**src/rtl/sprite_motion_mc.sv**
```systemverilog
// Multi-channel sprite position engine: one channel per clock per frame sweep.
// Optional block collision is enabled by defining SPRITE_MOTION_COLLIDE_EN.
module sprite_motion_mc #(
  parameter int N_SPR   = 4,
  parameter int CORDW   = 16,
  parameter int SPD_W   = 8,
  parameter int VEL_W   = 8,
  parameter int SPR_W   = 19,
  parameter int SPR_H   = 27,
  parameter int H_RES   = 800,
  parameter int V_RES   = 600,
  parameter int X0      = 16,
  parameter int X_STEP  = 64,
  parameter int Y0      = 0,
  parameter int GRAVITY = 1,
  parameter int VMAX    = 12
) (
  input  logic                   i_clk_pix,
  input  logic                   i_rst_n,
  input  logic                   i_frame,
  input  logic [N_SPR-1:0]       i_left,
  input  logic [N_SPR-1:0]       i_right,
  input  logic [N_SPR-1:0]       i_jump,
  input  logic [SPD_W-1:0]       i_run_speed,
  input  logic [SPD_W-1:0]       i_jump_vel,
  input  logic [CORDW-1:0]       i_floor,
  input  logic [CORDW-1:0]       i_blk_left,
  input  logic [CORDW-1:0]       i_blk_right,
  input  logic [CORDW-1:0]       i_blk_height,
  output logic [N_SPR*CORDW-1:0] o_sprx,
  output logic [N_SPR*CORDW-1:0] o_spry,
  output logic [N_SPR-1:0]       o_face_left,
  output logic [N_SPR-1:0]       o_walking,
  output logic [N_SPR-1:0]       o_jumping,
  output logic                   o_busy,
  output logic                   o_done,
  output logic                   o_overrun
);
  localparam int W     = CORDW + 2;
  localparam int VW    = VEL_W + 2;
  localparam int IDX_W = (N_SPR > 1) ? $clog2(N_SPR) : 1;
  localparam logic [IDX_W-1:0]    LAST = IDX_W'(N_SPR - 1);
  localparam logic signed [W-1:0] XMAX = W'(H_RES - SPR_W);
  localparam logic signed [W-1:0] SW   = W'(SPR_W);
  localparam logic signed [W-1:0] SH   = W'(SPR_H);
  localparam logic signed [W-1:0] VRES = W'(V_RES);
  localparam logic signed [VW-1:0] GRAV = VW'(GRAVITY);
  localparam logic signed [VW-1:0] VLIM = VW'(VMAX);

  typedef enum logic [1:0] {S_IDLE, S_UPDATE, S_DONE} state_t;
  state_t state, state_nxt;

  logic [IDX_W-1:0]        idx;
  logic signed [CORDW-1:0] sprx_q [N_SPR];
  logic signed [CORDW-1:0] spry_q [N_SPR];
  logic signed [VEL_W-1:0] vy_q   [N_SPR];
  logic [N_SPR-1:0]        air_q, face_q, walk_q;

  logic signed [W-1:0]  x_cur, y_cur, spd, dx, x_raw, x_nxt, g_lvl, y_fall, y_nxt;
  logic signed [VW-1:0] vy_cur, vy_inc, vy_nxt;
  logic                 face_nxt, air_nxt;
  logic                 unused_bits;

  always_ff @(posedge i_clk_pix or negedge i_rst_n) begin
    if (!i_rst_n) state <= S_IDLE;
    else          state <= state_nxt;
  end

  always_comb begin
    state_nxt = state;
    case (state)
      S_IDLE:   if (i_frame) state_nxt = S_UPDATE;
      S_UPDATE: if (idx == LAST) state_nxt = S_DONE;
      S_DONE:   state_nxt = S_IDLE;
      default:  state_nxt = S_IDLE;
    endcase
  end

  always_comb begin
    o_busy = (state != S_IDLE);
    o_done = (state == S_DONE);
  end

  // Next state of the channel currently addressed by idx.
  always_comb begin
    x_cur    = W'(sprx_q[idx]);
    y_cur    = W'(spry_q[idx]);
    vy_cur   = VW'(vy_q[idx]);
    spd      = W'(i_run_speed);
    dx       = '0;
    face_nxt = face_q[idx];
    if (i_right[idx] && !i_left[idx]) begin
      dx       = spd;
      face_nxt = 1'b0;
    end else if (i_left[idx] && !i_right[idx]) begin
      dx       = -spd;
      face_nxt = 1'b1;
    end
    x_raw = x_cur + dx;
`ifdef SPRITE_MOTION_COLLIDE_EN
    begin
      logic signed [W-1:0] bl, br, blk_top;
      logic                v_ov;
      bl      = W'($signed(i_blk_left));
      br      = W'($signed(i_blk_right));
      blk_top = VRES - W'($signed(i_blk_height));
      v_ov    = (y_cur + SH) > blk_top;
      if (!dx[W-1] && dx != '0 && v_ov && (x_cur + SW) <= bl && (x_raw + SW) > bl)
        x_raw = bl - SW;
      if (dx[W-1] && v_ov && x_cur >= br && x_raw < br)
        x_raw = br;
`endif
      if (x_raw[W-1])        x_nxt = '0;
      else if (x_raw > XMAX) x_nxt = XMAX;
      else                   x_nxt = x_raw;
      g_lvl = VRES - SH - W'($signed(i_floor));
`ifdef SPRITE_MOTION_COLLIDE_EN
      // Standing on the block only needs any horizontal overlap with its span.
      if (x_nxt < br && (x_nxt + SW) > bl && (blk_top - SH) < g_lvl)
        g_lvl = blk_top - SH;
    end
`endif

    y_fall = y_cur + W'(vy_cur);
    vy_inc = vy_cur + GRAV;
    if (vy_inc > VLIM) vy_inc = VLIM;
    y_nxt   = y_cur;
    vy_nxt  = vy_cur;
    air_nxt = air_q[idx];
    if (!air_q[idx]) begin
      if (i_jump[idx]) begin
        vy_nxt  = -VW'(i_jump_vel);
        air_nxt = 1'b1;
      end else if (y_cur < g_lvl) begin
        vy_nxt  = '0;
        air_nxt = 1'b1;
      end else begin
        y_nxt = g_lvl;
      end
    end else if (y_fall >= g_lvl) begin
      y_nxt   = g_lvl;
      vy_nxt  = '0;
      air_nxt = 1'b0;
    end else begin
      y_nxt  = y_fall;
      vy_nxt = vy_inc;
    end
  end

  always_ff @(posedge i_clk_pix or negedge i_rst_n) begin
    if (!i_rst_n) begin
      idx       <= '0;
      o_overrun <= 1'b0;
      air_q     <= '1;
      face_q    <= '0;
      walk_q    <= '0;
      for (int unsigned k = 0; k < N_SPR; k++) begin
        sprx_q[k] <= CORDW'(X0 + int'(k) * X_STEP);
        spry_q[k] <= CORDW'(Y0);
        vy_q[k]   <= '0;
      end
    end else begin
      if (i_frame && state != S_IDLE) o_overrun <= 1'b1;
      if (state == S_UPDATE) begin
        idx         <= (idx == LAST) ? '0 : idx + 1'b1;
        sprx_q[idx] <= x_nxt[CORDW-1:0];
        spry_q[idx] <= y_nxt[CORDW-1:0];
        vy_q[idx]   <= vy_nxt[VEL_W-1:0];
        air_q[idx]  <= air_nxt;
        face_q[idx] <= face_nxt;
        walk_q[idx] <= (dx != '0);
      end
    end
  end

  always_comb begin
    o_sprx = '0;
    o_spry = '0;
    for (int unsigned k = 0; k < N_SPR; k++) begin
      o_sprx[k*CORDW +: CORDW] = sprx_q[k];
      o_spry[k*CORDW +: CORDW] = spry_q[k];
    end
    o_face_left = face_q;
    o_walking   = walk_q;
    o_jumping   = air_q;
  end

`ifdef SPRITE_MOTION_COLLIDE_EN
  assign unused_bits = ^{x_nxt[W-1:CORDW], y_nxt[W-1:CORDW], vy_nxt[VW-1:VEL_W]};
`else
  assign unused_bits = ^{x_nxt[W-1:CORDW], y_nxt[W-1:CORDW], vy_nxt[VW-1:VEL_W],
                         i_blk_left, i_blk_right, i_blk_height};
`endif

endmodule

```
**config.mk**
```make
export PLATFORM = asap7
export DESIGN_NAME = sprite_motion_mc
export DESIGN_NICKNAME = d
export VERILOG_FILES = /design/src/rtl/sprite_motion_mc.sv
export SDC_FILE = /design/constraint.sdc
export NUM_CORES = 1
export LEC_CHECK = 0
export ABC_CLOCK_PERIOD_IN_PS = 1040
export BUFFER_PORTS_ARGS = -buffer_cell BUFx2_ASAP7_75t_R
export CORE_MARGIN = 2
export CORE_UTILIZATION = 63
export CORNER = TC
export DETAILED_ROUTE_END_ITERATION = 10
export PLACE_DENSITY_LB_ADDON = 0.2
export SLEW_MARGIN = 20
export SYNTH_ARGS = -nofsm -noshare
export SYNTH_HDL_FRONTEND = slang
export SYNTH_SLANG_ARGS = --single-unit
```
**constraint.sdc**
```tcl
# times in ps, capacitances in fF
create_clock -name i_clk_pix -period 1040 [get_ports i_clk_pix]
set_input_delay 0 -clock i_clk_pix [delete_from_list [all_inputs] [get_ports i_clk_pix]]
set_output_delay 0 -clock i_clk_pix [all_outputs]
set_load 0.5 [all_outputs]
```
==> out/summary.txt, run 1 <==
Starting Density -> 0.6422
CTS Sinks -> 153
H-tree levels -> 4
Post-synthesis sequential area ratio -> 0.2987
Die Y-Extent -> 21.56 um
Critical-path maximum fanout -> 69
Vias in the first global route -> 13,540
Flops & latches, synth -> 153
M2 wire length -> 1502 um
Initial DRC Count -> 405
Clock Latency Late Sink -> 88 ps
Cell with the largest stage delay on the worst path -> FAx1
Worst clock skew -> 7.649 ps
Syn-to-layout area delta -> 12.36%
Post-DR vias/cell -> 8.160
Synth top area cells -> DFFASRHQNx1 30%, NAND2x1 6.5%, AO211x2 4.6%
HPWL Detailed -> 3536 um
Setup violations, final -> 0
Row count -> 64
Wire length on M3 -> 2591 um
M4 wire length -> 642 um
Mapped Cells -> 1,421
Cell repeated most along the worst path -> OA211x2
Period minus WS final -> 946.4 ps
Worst-Margin Slew -> 232.8 ps
Synth Flop Type -> DFFASRHQNx1
Slew headroom -> 0.2726
Slew Limit Fails -> 0
Root Buffer -> BUFx4
Wire length per cell -> 2.631 um
F_max -> 1057 MHz
Total Wirelength -> 4889 um
Fill count -> 1,614
Cell area after layout -> 218.2 um^2
Die span in x -> 21.56 um
Unique masters post-synth -> 53
Via count -> 15,160
Status -> completed
Area after DPL -> 209.2 um^2
Ratio of cells with drive above 1 in the final layout -> 0.4092
Final Util -> 0.7216
Yosys top cell area share -> 0.2987
Placed Instances -> 1,784
Hold Violations, Final -> 0
First-pass GRT wire length -> 7417 um
Crit-path cells -> BUFx10, BUFx24, OA211x2, OR4x1, OAI21x1, AO32x1, AOI21x1, OR3x1, AO21x1, OAI21x1, FAx1, OA211x2, AO221x1, OAI22x1, OA211x2, BUFx6f, OA21x2, OA31x2
CP Launch Type -> flop
Final period utilization -> 0.9100
Hold crit path type -> in2async
I/O Buffers -> 165
WP data required -> 1108 ps
FFs w/ async S/R, synth -> 1.000
Synth warn -> 1
Layout Nets -> 1,816
Largest stage delay, worst path -> 90 ps
Commonest cells in the netlist -> 153 x DFFASRHQNx1, 150 x INVx1, 145 x NAND2x1
RSZ-0062 raised after global routing -> no
Top-Level Pins -> 238
CTS tree -> done
Critical path class -> reg2reg
Mapped cell area -> 194.2 um^2
Antenna diodes -> 0
Antenna-violating nets left -> 0
Clock transition at path regs -> 17 ps
Placer Congestion -> 0.5821
Syn_area_per_cell -> 0.1366 um^2
Drt drc -> 0
Pin count of the biggest net entering global routing -> 130
Max-cap violations -> 0
Maximum clock insertion buffer count -> 2
CTS Buf Count -> 17
Dominant cell by count in the synthesized netlist -> DFFASRHQNx1
Grt ovf -> 0
Core area -> 302.3 um^2
Gr usage total -> 0.1249
Final Non-Filler Cells -> 1,858
Total negative slack -> 0 ps
First-pass DRT Iterations -> 4
Die area -> 464.6 um^2
Crit. End Element -> flop
Yosys top cell by area -> DFFASRHQNx1
Worst EP arrival -> 1014 ps
[cells in the final DEF (no fill, tap or decap), drive strengths merged, types with 5 or more instances in the layout]
master,instances
OAI21,16
TIELO,24
NAND2,145
AND2,89
INV,161
OA31,28
DFFASRHQN,153
AO221,29
AO32,27
AOI211,38
AND4,8
OR2,40
AOI22,21
NOR3,16
OA22,28
OA222,5
AO22,10
AO21,90
XNOR2,39
XOR2,21
AND3,16
AO211,38
OAI22,5
AOI21,22
TIEHI,153
OA21,75
OA211,61
BUF,242
MAJ,11
OR4,13
NOR2,42
OR3,36
NAND3,5
[through the flow]
stage               hold slack (ps)  setup slack, ps
floorplan                    -26.67            330.3
global placement              26.64            180.7
detailed placement            25.71            161.9
CTS                           1.993            155.4
global route                  2.106            108.1
finish                        3.151            93.55
[worst paths after layout]
check | to | slack [ps] | from | cells after the start
worst min register to register | o_spry[17]$_DFFE_PN0P_ | 58 | o_spry[17]$_DFFE_PN0P_ | 1
min in group i_clk_pix | o_spry[25]$_DFFE_PN0P_ | 5 | i_floor[9] | 5
worst min-delay path | o_sprx[9]$_DFFE_PN0P_ | 3 | i_rst_n | 6
worst max-delay path | o_spry[40]$_DFFE_PN0P_ | 94 | idx[0]$_DFFE_PN0P_ | 18
worst max register to register | o_spry[40]$_DFFE_PN0P_ | 94 | idx[0]$_DFFE_PN0P_ | 18
max in group asynchronous | o_jumping[1]$_DFFE_PN1P_ | 945 | i_rst_n | 6
[flip-flops by register name, summed over array words and instances (netlist names)]
register / cells
o_spry: 64
o_sprx: 40
vy_q: 32
o_face_left: 4
o_jumping: 4
o_walking: 4
idx: 2
state: 2
o_overrun: 1
[layer usage]
layer,global-route usage,up-vias,share of wire
M7,0,-,0
M6,0,0,0
M5,0.02557,0,0.031
M4,0.03492,149,0.13
M3,0.2789,1273,0.53
M2,0.2629,8309,0.31
M1,-,5430,-
[repair_timing]
item / in CTS / in global routing
hold buffers: 41 / 0
endpoints found under the hold margin: 137 / 0
setup buffers: 0 / 0
endpoints found under the setup margin: 0 / 0
[worst max-delay path, delay by kind of cell, from the launching register on]
kind | cells | cell delay (ps)
AOI/OAI and AO/OA | 12 | 450
adders and majority gates | 1 | 90
and+or+nand+nor | 2 | 89
DFF | 1 | 70
buffers and inverters | 3 | 139
[cell type report]
| class | instances | area [um^2] | share of cell area |
|---|---|---|---|
| Multi-Input combinational cell | 995 | 119.4 | 0.5472 |
| Sequential cell | 153 | 58.00 | 0.2659 |
| Timing Repair Buffer | 221 | 17.16 | 0.07866 |
| Tie cell | 177 | 7.742 | 0.03549 |
| Inverter | 152 | 6.678 | 0.03061 |
| Clock buffer | 21 | 3.995 | 0.01831 |
| Tap cell | 128 | 3.732 | 0.01711 |
| Clock inverter | 11 | 1.473 | 0.006750 |
[cell families (layout without fill, tap and decap cells)]
logic type	count (synthesis)	count (layout)	share of synthesized area
compound gates	503	503	0.3505
xor+xnor	60	60	0.04971
fa+ha+maj	15	15	0.01164
buf+inv	271	405	0.08598
flops	153	153	0.2987
other cells	2	177	0.0004506
simple gates	417	417	0.2030
Power of run 1 is not shown: default switching activity piles up to over one toggle a cycle in this logic, so the estimate is an artifact.
==> run 2, diff against run 1 <==
- CTS_BUF_LIST: default -> BUFx16f_ASAP7_75t_R
==> run 2 against run 1 <==
Effect of this change: non-clock buffer count down 32; cell count down 1.7%; fmax up 3.0%; routed wire length up 0.39%; critical path depth down 1; critical endpoint unchanged; count of clock-buffer cells in the layout down 4; sequential cell count unchanged.
==> out/summary.txt, run 2 (same netlist as run 1, synthesis figures left out) <==
Status -> completed
Initial DRC Count -> 364
H-tree levels -> 4
Wire length per cell -> 2.688 um
Area after DPL -> 209.2 um^2
Maximum clock insertion buffer count -> 2
Commonest non-fill, non-tap cell in the layout -> BUFx2
CTS tree -> done
Crit. End Element -> flop
Placer Congestion -> 0.5821
Antenna-violating nets left -> 0
Cell area after layout -> 217.0 um^2
Cell with the largest stage delay on the worst path -> FAx1
Critical path's top delay family -> compound AO/OA/AOI/OAI gates
Post-CTS Resized -> 0
Die area -> 464.6 um^2
WP data required -> 1083 ps
Clock Latency Late Sink -> 63 ps
Critical-path maximum fanout -> 129
Hold crit path type -> in2reg
Top-Level Pins -> 238
Fill count -> 1,613
Crit path buf inv count -> 2
Total negative slack -> 0 ps
Slew headroom -> 0.1646
Setup violations, final -> 0
FF+latch area -> 58.00 um^2
First-pass GRT wire length -> 7428 um
Cell repeated most along the worst path -> OA211x2
Multi-input gate area -> 119.4 um^2
Gr usage total -> 0.1257
Layout Nets -> 1,784
Crit-path cells -> BUFx10, OA211x2, OR4x1, OAI21x1, AO32x1, AOI21x1, OR3x1, AO21x1, OAI21x1, FAx1, OA211x2, AO221x1, OAI22x1, OA211x2, BUFx6f, OA21x2, OA31x2
Pin count of the biggest net entering global routing -> 130
CP Launch Type -> flop
Vias in the first global route -> 13,490
Starting Density -> 0.6422
CTS Sinks -> 153
Max-cap violations -> 0
CTS Buf Count -> 17
Largest stage delay, worst path -> 90 ps
Syn-to-layout area delta -> 11.78%
Clock transition at path regs -> 13 ps
Antenna diodes -> 0
Period minus WS final -> 918.6 ps
First-pass DRT Iterations -> 6
Row count -> 64
RSZ-0062 raised after global routing -> no
Grt ovf -> 0
Total Wirelength -> 4908 um
Final period utilization -> 0.8833
Most frequent cells in the layout -> 174 x BUFx2, 153 x DFFASRHQNx1, 153 x TIEHIx1, 151 x INVx1, 145 x NAND2x1
Die span in x -> 21.56 um
Critical path class -> reg2reg
HPWL Detailed -> 3536 um
Worst clock skew -> 8.199 ps
F_max -> 1089 MHz
Hold Violations, Final -> 0
Max reg flops -> 64
Ratio of cells with drive above 1 in the final layout -> 0.3975
Worst-Margin Slew -> 267.3 ps
Root Buffer -> BUFx16f
Post-DR vias/cell -> 8.233
I/O Buffers -> 165
Worst EP arrival -> 961 ps
Post-CTS Setup Repair Bufs -> 0
Die Y-Extent -> 21.56 um
Slew Limit Fails -> 0
Core area -> 302.3 um^2
Drt drc -> 0
Via count -> 15,030
## run 2: layer usage
metal	wire length, um	vias up	track usage	share of wire
M7	0	-	0	0
M6	3	0	0	0.00061
M5	165	2	0.02914	0.034
M4	626	171	0.03307	0.13
M3	2595	1244	0.2801	0.53
M2	1518	8250	0.2641	0.31
M1	-	5366	-	-
## run 2: worst paths after layout
kind | cells past startpoint | to | slack [ps] | start
hold / removal | 4 | state[0]$_DFFE_PN0P_ | 6 | i_frame
setup / recovery | 17 | o_spry[40]$_DFFE_PN0P_ | 121 | idx[0]$_DFFE_PN0P_
max in group asynchronous | 5 | o_sprx[4]$_DFFE_PN1P_ | 894 | i_rst_n
min in group asynchronous | 5 | o_sprx[39]$_DFFE_PN1P_ | 17 | i_rst_n
hold reg to reg | 1 | o_spry[17]$_DFFE_PN0P_ | 58 | o_spry[17]$_DFFE_PN0P_
setup reg to reg | 17 | o_spry[40]$_DFFE_PN0P_ | 121 | idx[0]$_DFFE_PN0P_
## run 2: repair_timing
action / in CTS / in global routing
hold buffers: 10 / 0
hold endpoints to repair: 61 / 0
endpoints found under the setup margin: 0 / 0
## run 2: cell type report
type / instances / share of cell area
Clock buffer: 17 / 0.02512
Timing Repair Buffer: 189 / 0.06617
Inverter: 152 / 0.03077
Multi-Input combinational cell: 995 / 0.5500
Tie cell: 177 / 0.03567
Sequential cell: 153 / 0.2672
Clock inverter: 15 / 0.007793
Tap cell: 128 / 0.01720
## run 2: stage by stage
stage          instances  setup slack (ps)  hold WS [ps]  utilization
2_1_floorplan       1596             330.3        -26.67            -
3_3_place_gp        1784             180.7         26.64       0.6918
3_5_place_dp        1784             161.9         25.71       0.6918
4_1_cts             1826             157.3         2.025       0.7179
5_1_grt             1826             122.7         5.045       0.7179
6_report            1826             121.4         6.445       0.7179
## run 2: worst register-to-register path, delay by kind of cell, from the launching register on
kind	cells	stage delay, ps
and+or+nand+nor	2	90
buffers and inverters	2	106
adders and majority gates	1	90
DFF	1	68
AOI/OAI and AO/OA	12	546
Power of run 2 is left out for the same reason.
==> run 3, diff against run 2 <==
- ABC_AREA: default -> 1
- CORE_MARGIN: 2 -> default
- GPL_ROUTABILITY_DRIVEN: default -> 0
==> run 3 against run 2 <==
Effect of this change: critical path depth increased by 5; global-route usage increased by 0.94 points; via count decreased by 4.2%; non-clock buffer count decreased by 1; clock skew increased by 0.60 ps; count of clock-buffer cells in the layout unchanged; critical path type unchanged; highest routed layer is now M5.
==> out/summary.txt, run 3 <==
Post-CTS Hold Fix Bufs -> 8
Row count -> 64
Vias in the first global route -> 13,330
Final period utilization -> 0.9001
Area share of fa/ha/maj cells after synthesis -> 0.004874
Status -> completed
FFs w/ async S/R, synth -> 1.000
Die area -> 382.9 um^2
Fill count -> 1,660
Slew headroom -> 0.2609
Syn-to-layout area delta -> 12.77%
Worst-Margin Slew -> 236.5 ps
R2R depth -> 22
Root Buffer -> BUFx16f
CTS Sinks -> 153
Maximum clock insertion buffer count -> 2
Clock Latency Late Sink -> 64 ps
Gr usage total -> 0.1350
Initial DRC Count -> 218
Yosys top cell by area -> DFFASRHQNx1
CP Launch Type -> flop
Post-CTS Resized -> 0
Slew Limit Fails -> 0
Flops & latches, synth -> 153
Layout Nets -> 1,968
Clock transition at path regs -> 13 ps
Critical-path maximum fanout -> 26
Die Y-Extent -> 19.57 um
First-pass DRT Iterations -> 4
FF+latch area -> 58.00 um^2
Total Wirelength -> 4235 um
Die span in x -> 19.57 um
Yosys top cell area share -> 0.2983
Hold crit path type -> in2reg
F_max -> 1068 MHz
Area fraction in compound gates after synthesis -> 0.2807
WP data required -> 1089 ps
Grt ovf -> 0
Max-cap violations -> 0
Top-Level Pins -> 238
Mapped cell area -> 194.4 um^2
Syn_area_per_cell -> 0.1232 um^2
Synth Flop Type -> DFFASRHQNx1
Max reg flops -> 64
First-pass GRT wire length -> 6667 um
Post-synthesis sequential area ratio -> 0.2983
Starting Density -> 0.6431
Multi-input gate area -> 116.8 um^2
Total negative slack -> 0 ps
Synth top area cells -> DFFASRHQNx1 30%, AOI21x1 13%, NOR2x1 13%
Simple-Gate Fraction of Synth Area -> 0.2641
Main combinational cell family by area after synthesis -> compound AO/OA/AOI/OAI gates
Synth warn -> 1
Wire length per cell -> 2.107 um
Worst clock skew -> 8.800 ps
Most frequent cells in the layout -> 290 x NOR2x1, 249 x INVx1, 222 x AOI21x1, 174 x BUFx2
CP Capture Point -> o_jumping[1]$_DFFE_PN1P_
CTS Buf Count -> 17
Commonest non-fill, non-tap cell in the layout -> NOR2x1
RSZ-0062 raised after global routing -> no
Crit. End Element -> flop
Setup violations, final -> 0
Post-CTS Setup Repair Bufs -> 0
CTS tree -> done
Commonest cells in the netlist -> 290 x NOR2x1, 248 x INVx1, 222 x AOI21x1
FF-to-FF setup slack -> 104 ps
Antenna diodes -> 0
Pin count of the biggest net entering global routing -> 112
Critical path class -> reg2reg
Unique masters post-synth -> 44
XOR/XNOR Fraction of Synth Area -> 0.05114
Period minus WS final -> 936.1 ps
I/O Buffers -> 165
Core area -> 302.3 um^2
Hold Violations, Final -> 0
Via count -> 14,400
Mapped Cells -> 1,578
Dominant cell by count in the synthesized netlist -> NOR2x1
Launch point of the worst reg-to-reg path -> idx[1]$_DFFE_PN0P_
Antenna-violating nets left -> 0
Critical Path Start -> idx[1]$_DFFE_PN0P_
H-tree levels -> 4
Ratio of cells with drive above 1 in the final layout -> 0.2131
Drt drc -> 0
HPWL Detailed -> 3180 um
Worst EP arrival -> 985 ps
Worst R2R End -> o_jumping[1]$_DFFE_PN1P_
Post-DR vias/cell -> 7.166
[run 3: cell types whose count changed after synthesis, sizes merged, moves of 38 or more]
cell / change
AO21: -55
AO211: -38
AOI21: +200
AOI211: -38
INV: +102
NOR2: +256
OA21: -65
OA211: -59
OAI21: +126
[run 3: layout make-up]
type                            instances  area share
Clock buffer                           17     0.02487
Clock inverter                         15    0.006716
Inverter                              254     0.05147
Multi-Input combinational cell       1078      0.5329
Sequential cell                       153      0.2645
Tap cell                              128     0.01702
Tie cell                              177     0.03531
Timing Repair Buffer                  188     0.06723
[run 3: worst min path at each step]
stage	from	end	slack (ps)	cells past startpoint
floorplan	i_rst_n	o_jumping[0]$_DFFE_PN1P_	-27	0
global placement	i_rst_n	o_walking[3]$_DFFE_PN0P_	21	1
finish	i_floor[0]	o_spry[16]$_DFFE_PN0P_	2	5
global route	i_floor[0]	o_spry[32]$_DFFE_PN0P_	2	5
detailed placement	i_rst_n	o_walking[3]$_DFFE_PN0P_	21	1
CTS	i_floor[0]	o_spry[0]$_DFFE_PN0P_	1	5
[run 3: routing by layer]
metal | GRT usage | wire (um) | up-vias
M1 | - | - | 5391
M2 | 0.2985 | 1384 | 7839
M3 | 0.2952 | 2215 | 1042
M4 | 0.03935 | 539 | 131
M5 | 0.02182 | 95 | 0
M6 | 0 | 0 | 0
M7 | 0 | 0 | -
[run 3: metrics by stage]
stage	hold WS [ps]	instances	utilization	setup WS [ps]	cell area [um^2]
2_1_floorplan	-26.67	1753	-	308.9	202.1
3_3_place_gp	20.73	1966	0.6970	129.4	210.7
3_5_place_dp	20.75	1966	0.6970	115.8	210.7
4_1_cts	1.372	2006	0.7218	114.4	218.2
5_1_grt	1.897	2010	0.7252	75.51	219.3
6_report	2.169	2010	0.7252	103.9	219.3
[run 3: cells by family after synthesis]
| logic type | count (synthesis) |
|---|---|
| simple gates | 544 |
| compound gates | 467 |
| buf+inv | 345 |
| flops | 153 |
| xor+xnor | 62 |
| fa+ha+maj | 5 |
| other cells | 2 |
[run 3: critical path, cell delays in order (launching register included)]
cell and delay (ps):
DFFASRHQNx1 104, INVx6 59, OAI21x1 29, NAND2x2 56, INVx1 61, AO21x1 42, OAI21x1 15, AOI21x1 17
NAND2x2 28, NOR2x2 23, OR3x1 29, OA211x2 38, FAx1 64, NAND3x1 39, NAND2x1 23, NOR2x1 16
NAND2x1 11, NOR2x1 16, OAI21x1 15, AOI21x1 94, NOR2x2 63, AOI21x1 48, AOI21x1 16
Power of run 3 is left out for the same reason.
